**config.mk**
```make
export PLATFORM = asap7
export DESIGN_NAME = servant_irq_ctrl
export DESIGN_NICKNAME = d
export VERILOG_FILES = /design/src/rtl/servant_irq_pkg.sv /design/src/rtl/servant_irq_prio.sv /design/src/rtl/servant_irq_ctrl.sv
export SDC_FILE = /design/constraint.sdc
export NUM_CORES = 1
export LEC_CHECK = 0
export ABC_AREA = 1
export BUFFER_PORTS_ARGS = -buffer_cell BUFx2_ASAP7_75t_R
export CORE_MARGIN = 2.5
export CORE_UTILIZATION = 49
export CORNER = WC
export CTS_CLUSTER_DIAMETER = 10
export CTS_CLUSTER_SIZE = 30
export DETAILED_ROUTE_END_ITERATION = 16
export GPL_TIMING_DRIVEN = 0
export PLACE_DENSITY_LB_ADDON = 0.05
export SYNTH_ARGS = -nofsm -noshare
export SYNTH_HDL_FRONTEND = slang
export SYNTH_HIERARCHICAL = 1
export SYNTH_MINIMUM_KEEP_SIZE = 0
export SYNTH_SLANG_ARGS = --single-unit
```
**constraint.sdc**
```tcl
# times in ps, capacitances in fF
create_clock -name i_clk -period 510 [get_ports i_clk]
set_input_delay 127.5 -clock i_clk [delete_from_list [all_inputs] [get_ports i_clk]]
set_output_delay 127.5 -clock i_clk [all_outputs]
set_load 0.5 [all_outputs]
```
**src/rtl/servant_irq_pkg.sv**
```systemverilog
// Shared constants for the servant interrupt controller: register map,
// bus FSM states and the claim-id width helper.
package servant_irq_pkg;

  // Word offsets on the Wishbone slave port
  localparam logic [1:0] REG_PENDING  = 2'd0;
  localparam logic [1:0] REG_ENABLE   = 2'd1;
  localparam logic [1:0] REG_CLAIM    = 2'd2;
  localparam logic [1:0] REG_COMPLETE = 2'd3;

  // Bus handshake: one ack cycle, then at least one idle cycle
  typedef enum logic [0:0] {
    ST_IDLE = 1'b0,
    ST_ACK  = 1'b1
  } bus_state_e;

  // Width needed to hold a claim value 0..n (0 means "nothing pending")
  function automatic int id_width(input int n);
    return $clog2(n + 1);
  endfunction

endpackage

```
**src/rtl/servant_irq_prio.sv**
```systemverilog
// Fixed-priority encoder: the lowest set request bit wins.
module servant_irq_prio
  import servant_irq_pkg::*;
#(
  parameter int N    = 4,
  parameter int ID_W = id_width(N)
) (
  input  logic [N-1:0]    req,
  output logic            valid,
  output logic [ID_W-1:0] id
);

  // Scan from the top down so the lowest requesting index is the final winner
  always_comb begin
    valid = 1'b0;
    id    = {ID_W{1'b0}};
    for (int i = N - 1; i >= 0; i--) begin
      valid = valid | req[i];
      id    = req[i] ? ID_W'(i) : id;
    end
  end

endmodule

```
**src/rtl/servant_irq_ctrl.sv**
```systemverilog
// Interrupt controller for the SERV core: latches edge/level sources, masks
// them with enable and in-service bits, and offers claim/complete registers
// on the servant Wishbone bus. Source 0 is normally the timer interrupt.
module servant_irq_ctrl
  import servant_irq_pkg::*;
#(
  parameter int               N_SRC          = 4,
  parameter logic [N_SRC-1:0] EDGE_MASK      = {N_SRC{1'b0}},
  parameter string            RESET_STRATEGY = ""
) (
  input  logic             i_clk,
  input  logic             i_rst,
  input  logic [N_SRC-1:0] i_src,
  output logic             o_irq,
  input  logic [1:0]       i_wb_adr,
  input  logic [31:0]      i_wb_dat,
  input  logic             i_wb_we,
  input  logic             i_wb_cyc,
  output logic [31:0]      o_wb_rdt,
  output logic             o_wb_ack
);

  localparam int               ID_W       = id_width(N_SRC);
  localparam logic [N_SRC-1:0] LEVEL_MASK = ~EDGE_MASK;
  localparam bit               RST_REGS   = (RESET_STRATEGY != "NONE");

  bus_state_e       state_r;
  bus_state_e       state_nxt_s;
  logic [N_SRC-1:0] src_q_r;
  logic [N_SRC-1:0] pend_edge_r;
  logic [N_SRC-1:0] en_r;
  logic [N_SRC-1:0] insvc_r;

  logic [N_SRC-1:0] pend_s;
  logic [N_SRC-1:0] req_s;
  logic [N_SRC-1:0] rise_s;
  logic             prio_valid_s;
  logic [ID_W-1:0]  prio_id_s;

  logic             acc_s;
  logic             wr_s;
  logic             rd_s;
  logic [31:0]      rd_data_s;
  logic [N_SRC-1:0] w1c_clr_s;
  logic [N_SRC-1:0] claim_set_s;
  logic [N_SRC-1:0] cmp_clr_s;
  logic             en_wr_s;

  // Visible pending vector and the set of sources able to interrupt
  always_comb begin
    pend_s = (pend_edge_r & EDGE_MASK) | (src_q_r & LEVEL_MASK);
    req_s  = pend_s & en_r & ~insvc_r;
    rise_s = i_src & ~src_q_r;
  end

  servant_irq_prio #(
    .N    (N_SRC),
    .ID_W (ID_W)
  ) u_prio (
    .req   (req_s),
    .valid (prio_valid_s),
    .id    (prio_id_s)
  );

  // Bus FSM next state: accept on cyc, always return to idle after the ack
  always_comb begin
    state_nxt_s = state_r;
    case (state_r)
      ST_IDLE: begin
        if (i_wb_cyc) begin
          state_nxt_s = ST_ACK;
        end else begin
          state_nxt_s = ST_IDLE;
        end
      end
      ST_ACK:  state_nxt_s = ST_IDLE;
      default: state_nxt_s = ST_IDLE;
    endcase
  end

  // Register decode: read mux and one-shot side effects of the accepted access
  always_comb begin
    acc_s       = (state_r == ST_IDLE) & i_wb_cyc & ~i_rst;
    wr_s        = acc_s & i_wb_we;
    rd_s        = acc_s & ~i_wb_we;
    rd_data_s   = 32'd0;
    w1c_clr_s   = {N_SRC{1'b0}};
    claim_set_s = {N_SRC{1'b0}};
    cmp_clr_s   = {N_SRC{1'b0}};
    en_wr_s     = 1'b0;
    case (i_wb_adr)
      REG_PENDING: begin
        rd_data_s = 32'(pend_s);
        if (wr_s) begin
          w1c_clr_s = i_wb_dat[N_SRC-1:0] & EDGE_MASK;
        end else begin
          w1c_clr_s = {N_SRC{1'b0}};
        end
      end
      REG_ENABLE: begin
        rd_data_s = 32'(en_r);
        en_wr_s   = wr_s;
      end
      REG_CLAIM: begin
        rd_data_s = prio_valid_s ? (32'(prio_id_s) + 32'd1) : 32'd0;
        for (int i = 0; i < N_SRC; i++) begin
          claim_set_s[i] = rd_s & prio_valid_s & (prio_id_s == ID_W'(i));
        end
      end
      REG_COMPLETE: begin
        rd_data_s = 32'd0;
        for (int i = 0; i < N_SRC; i++) begin
          cmp_clr_s[i] = wr_s & (i_wb_dat == 32'(i + 1));
        end
      end
      default: rd_data_s = 32'd0;
    endcase
  end

  // Bus FSM state and registered acknowledge
  always_ff @(posedge i_clk) begin
    if (i_rst) begin
      state_r  <= ST_IDLE;
      o_wb_ack <= 1'b0;
    end else begin
      state_r  <= state_nxt_s;
      o_wb_ack <= (state_nxt_s == ST_ACK);
    end
  end

  // Registered copy of the sources, used for edge detect and level pending
  always_ff @(posedge i_clk) begin
    if (i_rst) begin
      src_q_r <= {N_SRC{1'b0}};
    end else begin
      src_q_r <= i_src;
    end
  end

  // Pending/enable/in-service state; a new edge wins over a same-cycle clear
  always_ff @(posedge i_clk) begin
    if (i_rst && RST_REGS) begin
      pend_edge_r <= {N_SRC{1'b0}};
      en_r        <= {N_SRC{1'b0}};
      insvc_r     <= {N_SRC{1'b0}};
    end else begin
      pend_edge_r <= ((pend_edge_r & ~(w1c_clr_s | claim_set_s)) | rise_s) & EDGE_MASK;
      insvc_r     <= (insvc_r & ~cmp_clr_s) | claim_set_s;
      if (en_wr_s) begin
        en_r <= i_wb_dat[N_SRC-1:0];
      end
    end
  end

  // Registered interrupt request and read data captured with the ack
  always_ff @(posedge i_clk) begin
    if (i_rst) begin
      o_irq    <= 1'b0;
      o_wb_rdt <= 32'd0;
    end else begin
      o_irq <= |req_s;
      if (acc_s) begin
        o_wb_rdt <= rd_data_s;
      end
    end
  end

endmodule

```
== Word level (Yosys, flattened, before mapping) ==
Index checks and enable logic that the tools add are counted.
Storage, ports and cells
  bits in registers: 46
  bits of input ports: 42
  output and inout port bits: 34
  logic and storage cells: 56
Operators by class
  add/subtract/negate cells: 1
  equality and inequality tests: 10
  mux-type cells: 11
  bitwise operators: 25
  reduce and logical (&&, ||, !) cells: 3
Operators with widths (number)
  32-bit one-hot mux with 4 select lines: 1
  32-bit by 2-bit == test with 1-bit output, second input constant: 2
  32-bit by 1-bit == test with 1-bit output, second input constant: 1
  32-bit by 3-bit == test with 1-bit output, second input constant: 1
  1-bit AND: 13
  4-bit AND: 3
  4-bit 2-to-1 mux: 3
  3-bit 2-to-1 mux: 3
  4-bit NOT: 2
  3-bit by 2-bit == test with 1-bit output, second input constant: 2
  3-bit by 1-bit adder with 4-bit output, second input constant: 1
  2-bit == test, second input constant: 2
  4-bit bitwise OR: 1
  4-bit OR reduction: 1
  3-bit by 1-bit == test with 1-bit output, second input constant: 1
  3-bit zero test: 1
  1-bit NOT: 3
  1-bit bitwise OR: 3
  2-bit by 1-bit == test with 1-bit output, second input constant: 1
  2-bit zero test: 1
  1-bit 2-to-1 mux: 2
  2-bit 2-to-1 mux: 1
  1-bit one-hot mux with 2 select lines: 1

== Longest topological paths before layout ==
Gate-level depths: netlist (run 1).
  word-level depth: 10
  depth in mapped cells: 11
  depth with buffers taken out: 10

== Modules after synthesis ==
The synthesis (run 1) kept the hierarchy.
By module, submodules not included
  servant_irq_ctrl: times used 1, cells an instance 193, area an instance 20.602 sq um, sequential area each 5.249 sq um
  servant_irq_prio: times used 1, cells an instance 11, area an instance 1.079 sq um, sequential area each 0.000 sq um

== Worst setup path before layout (run 1) ==
Ideal clock, no wire load.
  path type: flip-flop to flip-flop
  start point: reg en_r[2]
  end point: reg insvc_r[2]
  setup time: 29.9 ps
  arrival time: 349.9 ps
  required time: 480.1 ps
  slack: 130.2 ps
  stages on the path, launching flop included: 11
  buffers on the path: 1
  clock period less this slack: 379.8 ps
  cell sequence: DFFHQNx1 -> INVx1 -> AND3x1 -> BUFx2 -> INVx2 -> NAND2x1 -> AOI21x1 -> INVx1 -> AND5x1 -> NAND2x1 -> AOI21x1
Between the ends
  longest elaborated chain between the ends: 9
  elaborated cells on any way between the ends: 13
  classes of those cells: 1 x eq/ne; 4 x mux; 8 x bitwise
RTL lines
  start: declaration: line servant_irq_ctrl.sv:31  | logic [N_SRC-1:0] en_r;
  start signal: assignment: line servant_irq_ctrl.sv:144  | en_r <= {N_SRC{1'b0}};
  start signal: assignment: line servant_irq_ctrl.sv:150  | en_r <= i_wb_dat[N_SRC-1:0];
  4-bit AND (2 in series): line servant_irq_ctrl.sv:52  | req_s = pend_s & en_r & ~insvc_r;
  net req_s[2]: line servant_irq_ctrl.sv:35  | logic [N_SRC-1:0] req_s;
  3-bit 2-to-1 mux (3 in series): line servant_irq_prio.sv:19  | id = req[i] ? ID_W'(i) : id;
  net prio_id_s[0]: line servant_irq_ctrl.sv:38  | logic [ID_W-1:0] prio_id_s;
  3-bit by 2-bit == test with 1-bit output: line servant_irq_ctrl.sv:107  | claim_set_s[i] = rd_s & prio_valid_s & (prio_id_s == ID_W'(i));
  1-bit AND: line servant_irq_ctrl.sv:107
  4-bit 2-to-1 mux: line servant_irq_ctrl.sv:91  | case (i_wb_adr)
  4-bit bitwise OR: line servant_irq_ctrl.sv:148  | insvc_r <= (insvc_r & ~cmp_clr_s) | claim_set_s;
  end signal: assignment: line servant_irq_ctrl.sv:145  | insvc_r <= {N_SRC{1'b0}};
  end signal: assignment: line servant_irq_ctrl.sv:148
  end: declaration: line servant_irq_ctrl.sv:32  | logic [N_SRC-1:0] insvc_r;
The timed path passes the listed nets, and every way through them passes these cells.
A chain may end at the register's enable or synchronous reset.

== Worst setup path after layout (run 1) ==
Ends and elaborated chain as after synthesis.

==> results by group, run 1 <==
STA
  – Worst Max-Slew Pin Slew: 104 ps
  – Fmax: 2480 MHz
  – Max-slew violation count: 0
  – Endpoints failing setup: 0
  – Setup TNS: 0 ps
  – Final WS setup: 107 ps
  – Hold Fails Final Rpt: 0
  – Final Cycle Share: 78.9%
  – Final hold slack: 77.2 ps
  – Final critical-path required period: 403 ps
  – Worst-case clock skew: 6.35 ps
  – Unrepaired setup endpoints after global routing: false
  – Slew margin rel.: 67.5%

Final layout
  – Multi-input gate area: 11.9 um2
  – Share of cells above drive strength 1: 42.0%
  – Final Net Count: 324
  – Layout Cells excl Fill: 327
  – ANT cells: 0
  – Most frequent cells in the layout: BUFx2 (83), INVx1 (31), TIELOx1 (29)
  – Most common cell after layout, fill and taps aside: BUFx2
  – Synth-to-layout area growth: 28.7%
  – Fill cells: 267
  – Sequential cell area: 5.25 um2
  – Fin util: 68.2%

Yosys
  – FF+latch count, synth: 18
  – Yosys warnings: 33
  – Post-synthesis sequential area ratio: 24.2%
  – Post-Syn Instances: 204
  – Synth area leader: DFFHQNx1
  – Share of the synthesized area in the top cell type: 24.2%
  – Syn avg cell area: 0.106 um2
  – Synth Cell Area: 21.7 um2
  – Main area contributors after synthesis: DFFHQNx1 (24%), BUFx2 (11%), NOR2x1 (10%), NAND2x1 (6.5%), INVx1 (6.3%)
  – Synth unique cells: 27

Critical path
  – Critical-path cell with the highest stage delay: DFFHQNx1
  – Worst-path cell chain: INVx1, AND3x1, BUFx2, INVx2, NAND2x1, AOI21x1, INVx1, AND5x1, NAND2x1, AOI21x1
  – R2R depth: 10
  – Capture point of the critical path: insvc_r[2]
  – Worst Setup Start Kind: register
  – Critical Path RT: 560 ps
  – Worst reg-to-reg setup slack: 107 ps
  – Top delay family on crit path: simple AND/OR/NAND/NOR gates
  – Reg-to-reg critical path startpoint: en_r[2]
  – Critical R2R Capture: insvc_r[2]
  – Critical path origin: en_r[2]
  – CP bufs+invs: 4
  – Stages on the worst setup path: 10
  – Worst setup EP type: register
  – CP peak stage delay: 83 ps
  – Crit path kind: register to register
  – CP max FO: 5
  – Critical Path AT: 453 ps

Floorplanning
  – DIE AREA: 136 um2
  – Die height: 11.7 um
  – Row count: 23
  – Initial core utilization: 53.0%
  – IO Count: 76
  – Die X: 11.7 um
  – Core ar.: 40.9 um2

Clock network
  – CTS Buf Count: 3
  – Latest clock arrival within the worst-skew pair: 67 ps
  – # hold bufs at CTS: 0
  – Number of cells upsized or downsized after cts: 0
  – Clock buffer depth: 2
  – Clock slew seen by the registers of the worst setup and hold paths: 49 ps
  – CTS tree: built
  – Clk sink count: 18
  – Buffer count from post-CTS setup fixing: 0
  – Root Driver: BUFx2
  – CTS H-tree depth: 1

Detailed routing
  – Post-route ant nets: 0
  – WL final: 485 um
  – Via density: 4.83
  – Vias: 1581
  – DRC: 0
  – Initial DRT Pass Iterations: 2
  – Drt wl/cell: 1.48 um
  – 1st-iter DRT viols: 7

Run
  – Max cap viols: 0

Global routing
  – Tot GR Track Use: 4.39%
  – Vias in the first global route: 1509
  – Gr ovfl total: 0
  – Largest net degree at the start of global routing: 11
  – Global-route wire length before repair: 747 um

Power
  – Total power divided by cell area: 2490 nW/um2
  – Peak VDD IR: 1210 uV
  – Leak pwr: 359 nW

Min path
  – Hold Path Class: register to register

Placed design
  – Inst Count DP: 323
  – Buffers on Ports: 46
  – Post-DP HPWL: 459 um
  – Post-placement setup slack: 108 ps
  – GP Congestion: 0.489

Outcome
  – Status: finished, final reports clean
==> layer usage <==
| layer | GRT usage, % | up-vias | routed length (um) |
|---|---|---|---|
| M4 | 4.91 | 38 | 95 |
| M5 | 2.28 | 0 | 46 |
| M3 | 7.06 | 109 | 179 |
| M7 | 0 | - | 0 |
| M2 | 7.77 | 709 | 164 |
| M6 | 0 | 0 | 0 |
| M1 | - | 725 | - |
==> per-stage QoR <==
stage | area (um2) | power [W]
after detailed placement | 27.6 | 0.0000529
after floorplan | 22.9 | 0.0000470
after global routing | 27.9 | 0.0000718
final | 27.9 | 0.0000694
after global placement | 27.6 | 0.0000529
after CTS | 27.9 | 0.0000695
==> cell type report <==
type / count / area share (%)
Buffer: 37 / 10.2
Clock buffer: 4 / 1.20
Inverter: 35 / 5.80
Multi-Input combinational cell: 112 / 42.6
Sequential cell: 18 / 18.8
Tap cell: 46 / 4.81
Tie cell: 29 / 4.55
Timing Repair Buffer: 46 / 12.0
==> synth_stat cells <==
cell type	instances
AOI22x1	2
AOI21x1	11
OA21x2	8
NAND2x2	1
INVx1	31
OAI22x1	2
BUFx6f	2
NOR2x1	26
AO22x1	2
AND4x1	3
XNOR2x2	1
BUFx3	1
AO21x1	1
AND5x1	1
NAND3x1	6
AND3x1	9
OAI21x1	6
NAND2x1	16
AND2x2	12
NOR3x2	1
INVx2	2
BUFx2	34
DFFHQNx1	18
AND3x4	1
INVx3	2
NOR2x2	3
TIELOx1	2
==> power by group <==
part | total [W] | internal (W) | switching (W)
Clock | 0.0000175 | 0.00000750 | 0.0000100
Sequential | 0.0000338 | 0.0000334 | 0.000000290
Combinational | 0.0000182 | 0.00000906 | 0.00000879
==> flip-flops by register name, indices dropped and copies added (netlist names) <==
name,count
en_r,4
insvc_r,4
o_wb_rdt,4
pend_s,4
o_irq,1
state_r,1
==> logic make-up after synthesis <==
logic type,Yosys count,share of synthesized area [%]
buf+inv,72,20.6
flops,18,24.2
compound gates,32,17.2
other cells,2,0.403
xor+xnor,1,0.740
simple gates,79,36.8
==> worst register-to-register path, stage delays in order, from the launching register on <==
cell	delay (ps)
DFFHQNx1	83
INVx1	27
AND3x1	40
BUFx2	39
INVx2	15
NAND2x1	17
AOI21x1	33
INVx1	32
AND5x1	65
NAND2x1	19
AOI21x1	17
==> worst min path at each step <==
stage,startpoint,cells after the start,to,slack [ps]
floorplan,o_wb_rdt[2],1,o_wb_rdt[2],74
global placement,o_wb_rdt[2],1,o_wb_rdt[2],75
detailed placement,o_wb_rdt[2],1,o_wb_rdt[2],77
CTS,o_wb_rdt[2],1,o_wb_rdt[2],77
global route,i_src[2],2,pend_s[2],80
finish,o_wb_rdt[2],1,o_wb_rdt[2],77
Note: power is estimated with default switching activity, not from simulation.
==> inputs of run 2 (changes only) <==
==> constraint.sdc (replaced) <==
# times in ps, capacitances in fF
create_clock -name i_clk -period 406 [get_ports i_clk]
set_input_delay 101.5 -clock i_clk [delete_from_list [all_inputs] [get_ports i_clk]]
set_output_delay 101.5 -clock i_clk [all_outputs]
set_load 0.5 [all_outputs]
==> run 2 against run 1 <==
  * Die area stayed put
  * Sequential cell count stayed put
  * Clock skew is 0.59 ps higher
  * Final cell count is 0.31% higher
  * Via count is 0.82% higher
  * Highest routed layer unchanged
  * Combinational power is 26% higher
  * Hold slack worse by 18 ps
  * Non-clock buffer count is 1 higher
  * Clock power is 27% higher
==> results by group, run 2 (same netlist as run 1, synthesis figures left out) <==
Outcome
  – Status: finished, final reports clean

Global routing
  – Vias in the first global route: 1509
  – Largest net degree at the start of global routing: 11
  – Gr ovfl total: 0
  – Global-route wire length before repair: 747 um
  – Tot GR Track Use: 4.39%

Critical path
  – CP bufs+invs: 2
  – CP max FO: 5
  – Worst reg-to-reg setup slack: 14 ps
  – Critical Path AT: 439 ps
  – Critical-path cell with the highest stage delay: DFFHQNx1
  – CP peak stage delay: 84 ps
  – Worst setup EP type: register
  – Worst-path cell chain: INVx1, AND3x1, BUFx2, NAND2x1, AOI21x1, XNOR2x2, OA21x2, OAI22x1
  – Critical Path RT: 453 ps
  – R2R depth: 8
  – Top delay family on crit path: compound AO/OA/AOI/OAI gates
  – Worst Setup Start Kind: register
  – Reg-to-reg critical path startpoint: pend_s[3]
  – Critical R2R Capture: o_wb_rdt[1]
  – Crit path kind: register to register

Floorplanning
  – DIE AREA: 136 um2
  – Die height: 11.7 um
  – Initial core utilization: 53.0%
  – Core ar.: 40.9 um2
  – Row count: 23
  – Die X: 11.7 um
  – IO Count: 76

Detailed routing
  – Vias: 1594
  – Initial DRT Pass Iterations: 2
  – Drt wl/cell: 1.48 um
  – Post-route ant nets: 0
  – 1st-iter DRT viols: 7
  – WL final: 487 um
  – DRC: 0
  – Via density: 4.86

STA
  – Final WS setup: 14.1 ps
  – Hold Fails Final Rpt: 0
  – Final critical-path required period: 392 ps
  – Unrepaired setup endpoints after global routing: false
  – Max-slew violation count: 0
  – Worst-case clock skew: 6.94 ps
  – Worst Max-Slew Pin Slew: 99.4 ps
  – Endpoints failing setup: 0
  – Setup TNS: 0 ps
  – Final Cycle Share: 96.5%
  – Slew margin rel.: 68.9%
  – Fmax: 2550 MHz

Placed design
  – Post-placement setup slack: 6.13 ps
  – GP Congestion: 0.489
  – Buffers on Ports: 46
  – Post-DP HPWL: 459 um

Run
  – Max cap viols: 0

Clock network
  – CTS Buf Count: 3
  – Root Driver: BUFx2
  – CTS tree: built
  – Latest clock arrival within the worst-skew pair: 68 ps
  – Clk sink count: 18
  – CTS H-tree depth: 1
  – Clock buffer depth: 2
  – Clock slew seen by the registers of the worst setup and hold paths: 46 ps

Min path
  – Hold Crit Depth: 2
  – Hold Path Class: primary input to register
  – Worst Hold End: pend_s[2]
  – Hold Startpoint: i_src[2]

Final layout
  – Final Net Count: 325
  – Share of cells above drive strength 1: 43.6%
  – Synth-to-layout area growth: 30.1%
  – Most common cell after layout, fill and taps aside: BUFx2
  – ANT cells: 0
  – Most frequent cells in the layout: BUFx2 (84), TIELOx1 (29), INVx1 (28)

Power
  – Sw Pwr: 0.0000244 W
  – Clk pwr share: 25.3%
  – Tot Pwr: 0.0000876 W
  – Leak pwr: 366 nW
  – Sequential power share: 48.4%
  – Peak VDD IR: 1500 uV
  – Combinational Power Share: 26.2%
  – Total power divided by cell area: 3110 nW/um2
  – Switching portion of total power: 27.8%
  – Pint: 0.0000628 W
[run 2: timing repair]
| action | 4_1_cts | 5_1_grt |
|---|---|---|
| resized for setup | 0 | 5 |
| setup endpoints to repair | 0 | 3 |
| hold buffers | 0 | 0 |
| setup buffers | 0 | 2 |
[run 2: how the worst max path moves through the flow]
| stage | start | to | slack, ps | cells past startpoint |
|---|---|---|---|---|
| after floorplan | en_r[2] | insvc_r[2] | 26 | 10 |
| after global placement | en_r[2] | insvc_r[2] | 7 | 10 |
| after global routing | pend_s[3] | o_wb_rdt[1] | 2 | 8 |
| final | pend_s[3] | o_wb_rdt[1] | 14 | 8 |
| after detailed placement | en_r[2] | insvc_r[2] | 6 | 10 |
| after CTS | en_r[2] | insvc_r[2] | 2 | 10 |
[run 2: power groups by stage]
| stage | Clock, W | Combinational, W | Sequential [W] |
|---|---|---|---|
| 2_1_floorplan | 0 | 0.0000148 | 0.0000441 |
| 3_3_place_gp | 0 | 0.0000222 | 0.0000441 |
| 3_5_place_dp | 0 | 0.0000223 | 0.0000441 |
| 4_1_cts | 0.0000226 | 0.0000223 | 0.0000424 |
| 5_1_grt | 0.0000234 | 0.0000245 | 0.0000424 |
| 6_report | 0.0000222 | 0.0000230 | 0.0000424 |
[run 2: area by class of cell]
class	instances	area, um2
Buffer	36	2.78
Fill cell	268	12.7
Tie cell	29	1.27
Multi-Input combinational cell	112	12.1
Clock buffer	4	0.335
Sequential cell	18	5.25
Timing Repair Buffer	48	3.50
Tap cell	46	1.34
Inverter	35	1.66
[run 2: through the flow]
step	cells	area [um2]	hold slack (ps)	util, %
global placement	323	27.6	75.2	67.4
detailed placement	323	27.6	76.8	67.4
floorplan	231	22.9	73.8	-
finish	328	28.2	59.0	68.9
global route	328	28.2	53.7	68.9
CTS	327	27.9	55.9	68.2
[run 2: worst register-to-register path: stages, from the launching register on]
cell and delay (ps):
DFFHQNx1 84, INVx1 26, AND3x1 40, BUFx2 38
NAND2x1 19, AOI21x1 42, XNOR2x2 66, OA21x2 37
OAI22x1 20
[run 2: routing by layer]
| metal | routed length, um | global-route usage [%] | share of wire (%) |
|---|---|---|---|
| M7 | 0 | 0 | 0 |
| M6 | 0 | 0 | 0 |
| M5 | 45 | 2.28 | 9.2 |
| M4 | 96 | 4.91 | 20 |
| M3 | 180 | 7.06 | 37 |
| M2 | 164 | 7.77 | 34 |
==> inputs of run 3 (changes only) <==
--- a/config.mk
+++ b/config.mk
@@ -8,7 +8,7 @@
 export ABC_AREA = 1
 export BUFFER_PORTS_ARGS = -buffer_cell BUFx2_ASAP7_75t_R
 export CORE_MARGIN = 2.5
-export CORE_UTILIZATION = 49
+export CORE_UTILIZATION = 50
 export CORNER = WC
 export CTS_CLUSTER_DIAMETER = 10
 export CTS_CLUSTER_SIZE = 30
==> constraint.sdc (replaced) <==
# times in ps, capacitances in fF
create_clock -name i_clk -period 480 [get_ports i_clk]
set_input_delay 120 -clock i_clk [delete_from_list [all_inputs] [get_ports i_clk]]
set_output_delay 120 -clock i_clk [all_outputs]
set_load 0.5 [all_outputs]
==> run 3 against run 2 <==
  * Clock skew shrank 1.4 ps
  * Via count grew 0.13%
  * Worst setup slack gained 56 ps
  * Sequential share of layout area grew 0.20 points
  * Die area shrank 1.1%
  * Count of clock-buffer cells in the layout is the same
  * First-iteration DRC count grew 29%
  * Clock power shrank 14%
  * Global-route usage is essentially flat
  * Register-to-register slack gained 56 ps
  * Highest routed layer unchanged
==> results by group, run 3 (same netlist as run 1, synthesis figures left out) <==
Final layout
  – Final Net Count: 324
  – Finished layout cell area: 27.9 um2
  – Share of cells above drive strength 1: 42.0%
  – Most common cell after layout, fill and taps aside: BUFx2
  – Fin util: 68.7%
  – ANT cells: 0
  – Most frequent cells in the layout: BUFx2 (83), INVx1 (31), TIELOx1 (29)
  – Synth-to-layout area growth: 28.7%

Floorplanning
  – Core ar.: 40.6 um2
  – Die X: 11.6 um
  – DIE AREA: 134 um2
  – Die height: 11.6 um
  – Row count: 23
  – IO Count: 76
  – Initial core utilization: 53.4%

Placed design
  – Buffers on Ports: 46
  – GP Congestion: 0.495
  – Cell Area, Placed: 27.6 um2
  – Post-DP HPWL: 461 um
  – Post-placement setup slack: 74.8 ps

Clock network
  – Number of cells upsized or downsized after cts: 0
  – # hold bufs at CTS: 0
  – Buffer count from post-CTS setup fixing: 0
  – Clock slew seen by the registers of the worst setup and hold paths: 49 ps
  – Latest clock arrival within the worst-skew pair: 68 ps
  – Clock buffer depth: 2
  – CTS H-tree depth: 1
  – CTS tree: built
  – Root Driver: BUFx2
  – CTS Buf Count: 3
  – Clk sink count: 18

STA
  – Setup TNS: 0 ps
  – Final WS setup: 70.6 ps
  – Worst-case clock skew: 5.49 ps
  – Worst Max-Slew Pin Slew: 102 ps
  – Final Cycle Share: 85.3%
  – Max-slew violation count: 0
  – Slew margin rel.: 68.0%
  – Endpoints failing setup: 0
  – Final hold slack: 75.0 ps
  – Hold Fails Final Rpt: 0
  – Final critical-path required period: 409 ps
  – Unrepaired setup endpoints after global routing: false
  – Fmax: 2440 MHz

Critical path
  – CP max FO: 5
  – Worst setup EP type: register
  – Critical Path RT: 531 ps
  – Worst reg-to-reg setup slack: 71 ps
  – Critical R2R Capture: insvc_r[2]
  – Top delay family on crit path: simple AND/OR/NAND/NOR gates
  – Critical Path AT: 460 ps
  – R2R depth: 10
  – Critical-path cell with the highest stage delay: DFFHQNx1
  – Worst Setup Start Kind: register
  – Worst-path cell chain: INVx1, AND3x1, BUFx2, INVx2, NAND2x1, AOI21x1, INVx1, AND5x1, NAND2x1, AOI21x1
  – CP bufs+invs: 4
  – Reg-to-reg critical path startpoint: en_r[2]
  – CP peak stage delay: 84 ps
  – Stages on the worst setup path: 10
  – Crit path kind: register to register

Power
  – Combinational Power Share: 25.9%
  – Pint: 0.0000531 W
  – Clk pwr share: 25.6%
  – Sequential power share: 48.4%
  – Leak pwr: 359 nW
  – Sw Pwr: 0.0000206 W
  – Total power divided by cell area: 2650 nW/um2
  – Switching portion of total power: 27.8%
  – Peak VDD IR: 998 uV

Detailed routing
  – Vias: 1596
  – Drt wl/cell: 1.49 um
  – Post-route ant nets: 0
  – WL final: 486 um
  – 1st-iter DRT viols: 9
  – Via density: 4.88
  – DRC: 0
  – Initial DRT Pass Iterations: 2

Global routing
  – Gr ovfl total: 0
  – Vias in the first global route: 1583
  – Largest net degree at the start of global routing: 11
  – Global-route wire length before repair: 749 um
  – Tot GR Track Use: 4.39%

Min path
  – Worst Hold End: pend_s[1]
  – Hold Startpoint: i_src[1]
  – Hold Crit Depth: 2
  – Hold Path Class: primary input to register

Outcome
  – Status: finished, final reports clean

Run
  – Max cap viols: 0
==> run 3: cell types whose count changed in the layout (fill, tap and decap cells not counted), sizes merged <==
cell  previous run  this run
BUF             88        87
==> run 3: final cells by class <==
cell class | instances | area (um2)
tap | 46 | 1.34
timing repair buffer | 46 | 3.35
sequential | 18 | 5.25
tie | 29 | 1.27
fill | 249 | 12.7
multi-input combinational | 112 | 11.9
inverter | 35 | 1.62
buffer | 37 | 2.86
clock buffer | 4 | 0.335
==> run 3: worst reg2reg max path, stage delays in order (launching register included) <==
cell and delay (ps):
DFFHQNx1 84, INVx1 28, AND3x1 42, BUFx2 39, INVx2 15, NAND2x1 18
AOI21x1 34, INVx1 32, AND5x1 65, NAND2x1 19, AOI21x1 17
==> run 3: through the flow <==
| step | cells | power (W) |
|---|---|---|
| 5_1_grt | 327 | 0.0000769 |
| 4_1_cts | 327 | 0.0000744 |
| 2_1_floorplan | 231 | 0.0000499 |
| 3_5_place_dp | 323 | 0.0000562 |
| 3_3_place_gp | 323 | 0.0000561 |
| 6_report | 327 | 0.0000740 |
==> run 3: worst max path at each step <==
stage | slack (ps) | to | startpoint
after floorplan | 100 | insvc_r[2] | en_r[2]
after global placement | 81 | insvc_r[2] | en_r[2]
after detailed placement | 75 | insvc_r[2] | en_r[2]
after CTS | 70 | insvc_r[2] | en_r[2]
after global routing | 59 | insvc_r[2] | en_r[2]
final | 71 | insvc_r[2] | en_r[2]
==> run 3: per-layer routing <==
| layer | vias up | track usage, % | part of all wire [%] | routed length, um |
|---|---|---|---|---|
| M1 | 725 | - | - | - |
| M2 | 734 | 7.39 | 33 | 161 |
| M3 | 96 | 7.79 | 40 | 194 |
| M4 | 41 | 3.69 | 16 | 77 |
| M5 | 0 | 3.05 | 11 | 52 |
| M6 | 0 | 0 | 0 | 0 |
| M7 | - | 0 | 0 | 0 |
==> run 3: power groups by stage <==
stage | Sequential (W) | Combinational (W) | Clock (W)
after detailed placement | 0.0000374 | 0.0000189 | 0
final | 0.0000359 | 0.0000192 | 0.0000190
after global placement | 0.0000373 | 0.0000188 | 0
after floorplan | 0.0000373 | 0.0000126 | 0
after global routing | 0.0000359 | 0.0000205 | 0.0000204
after CTS | 0.0000358 | 0.0000189 | 0.0000196
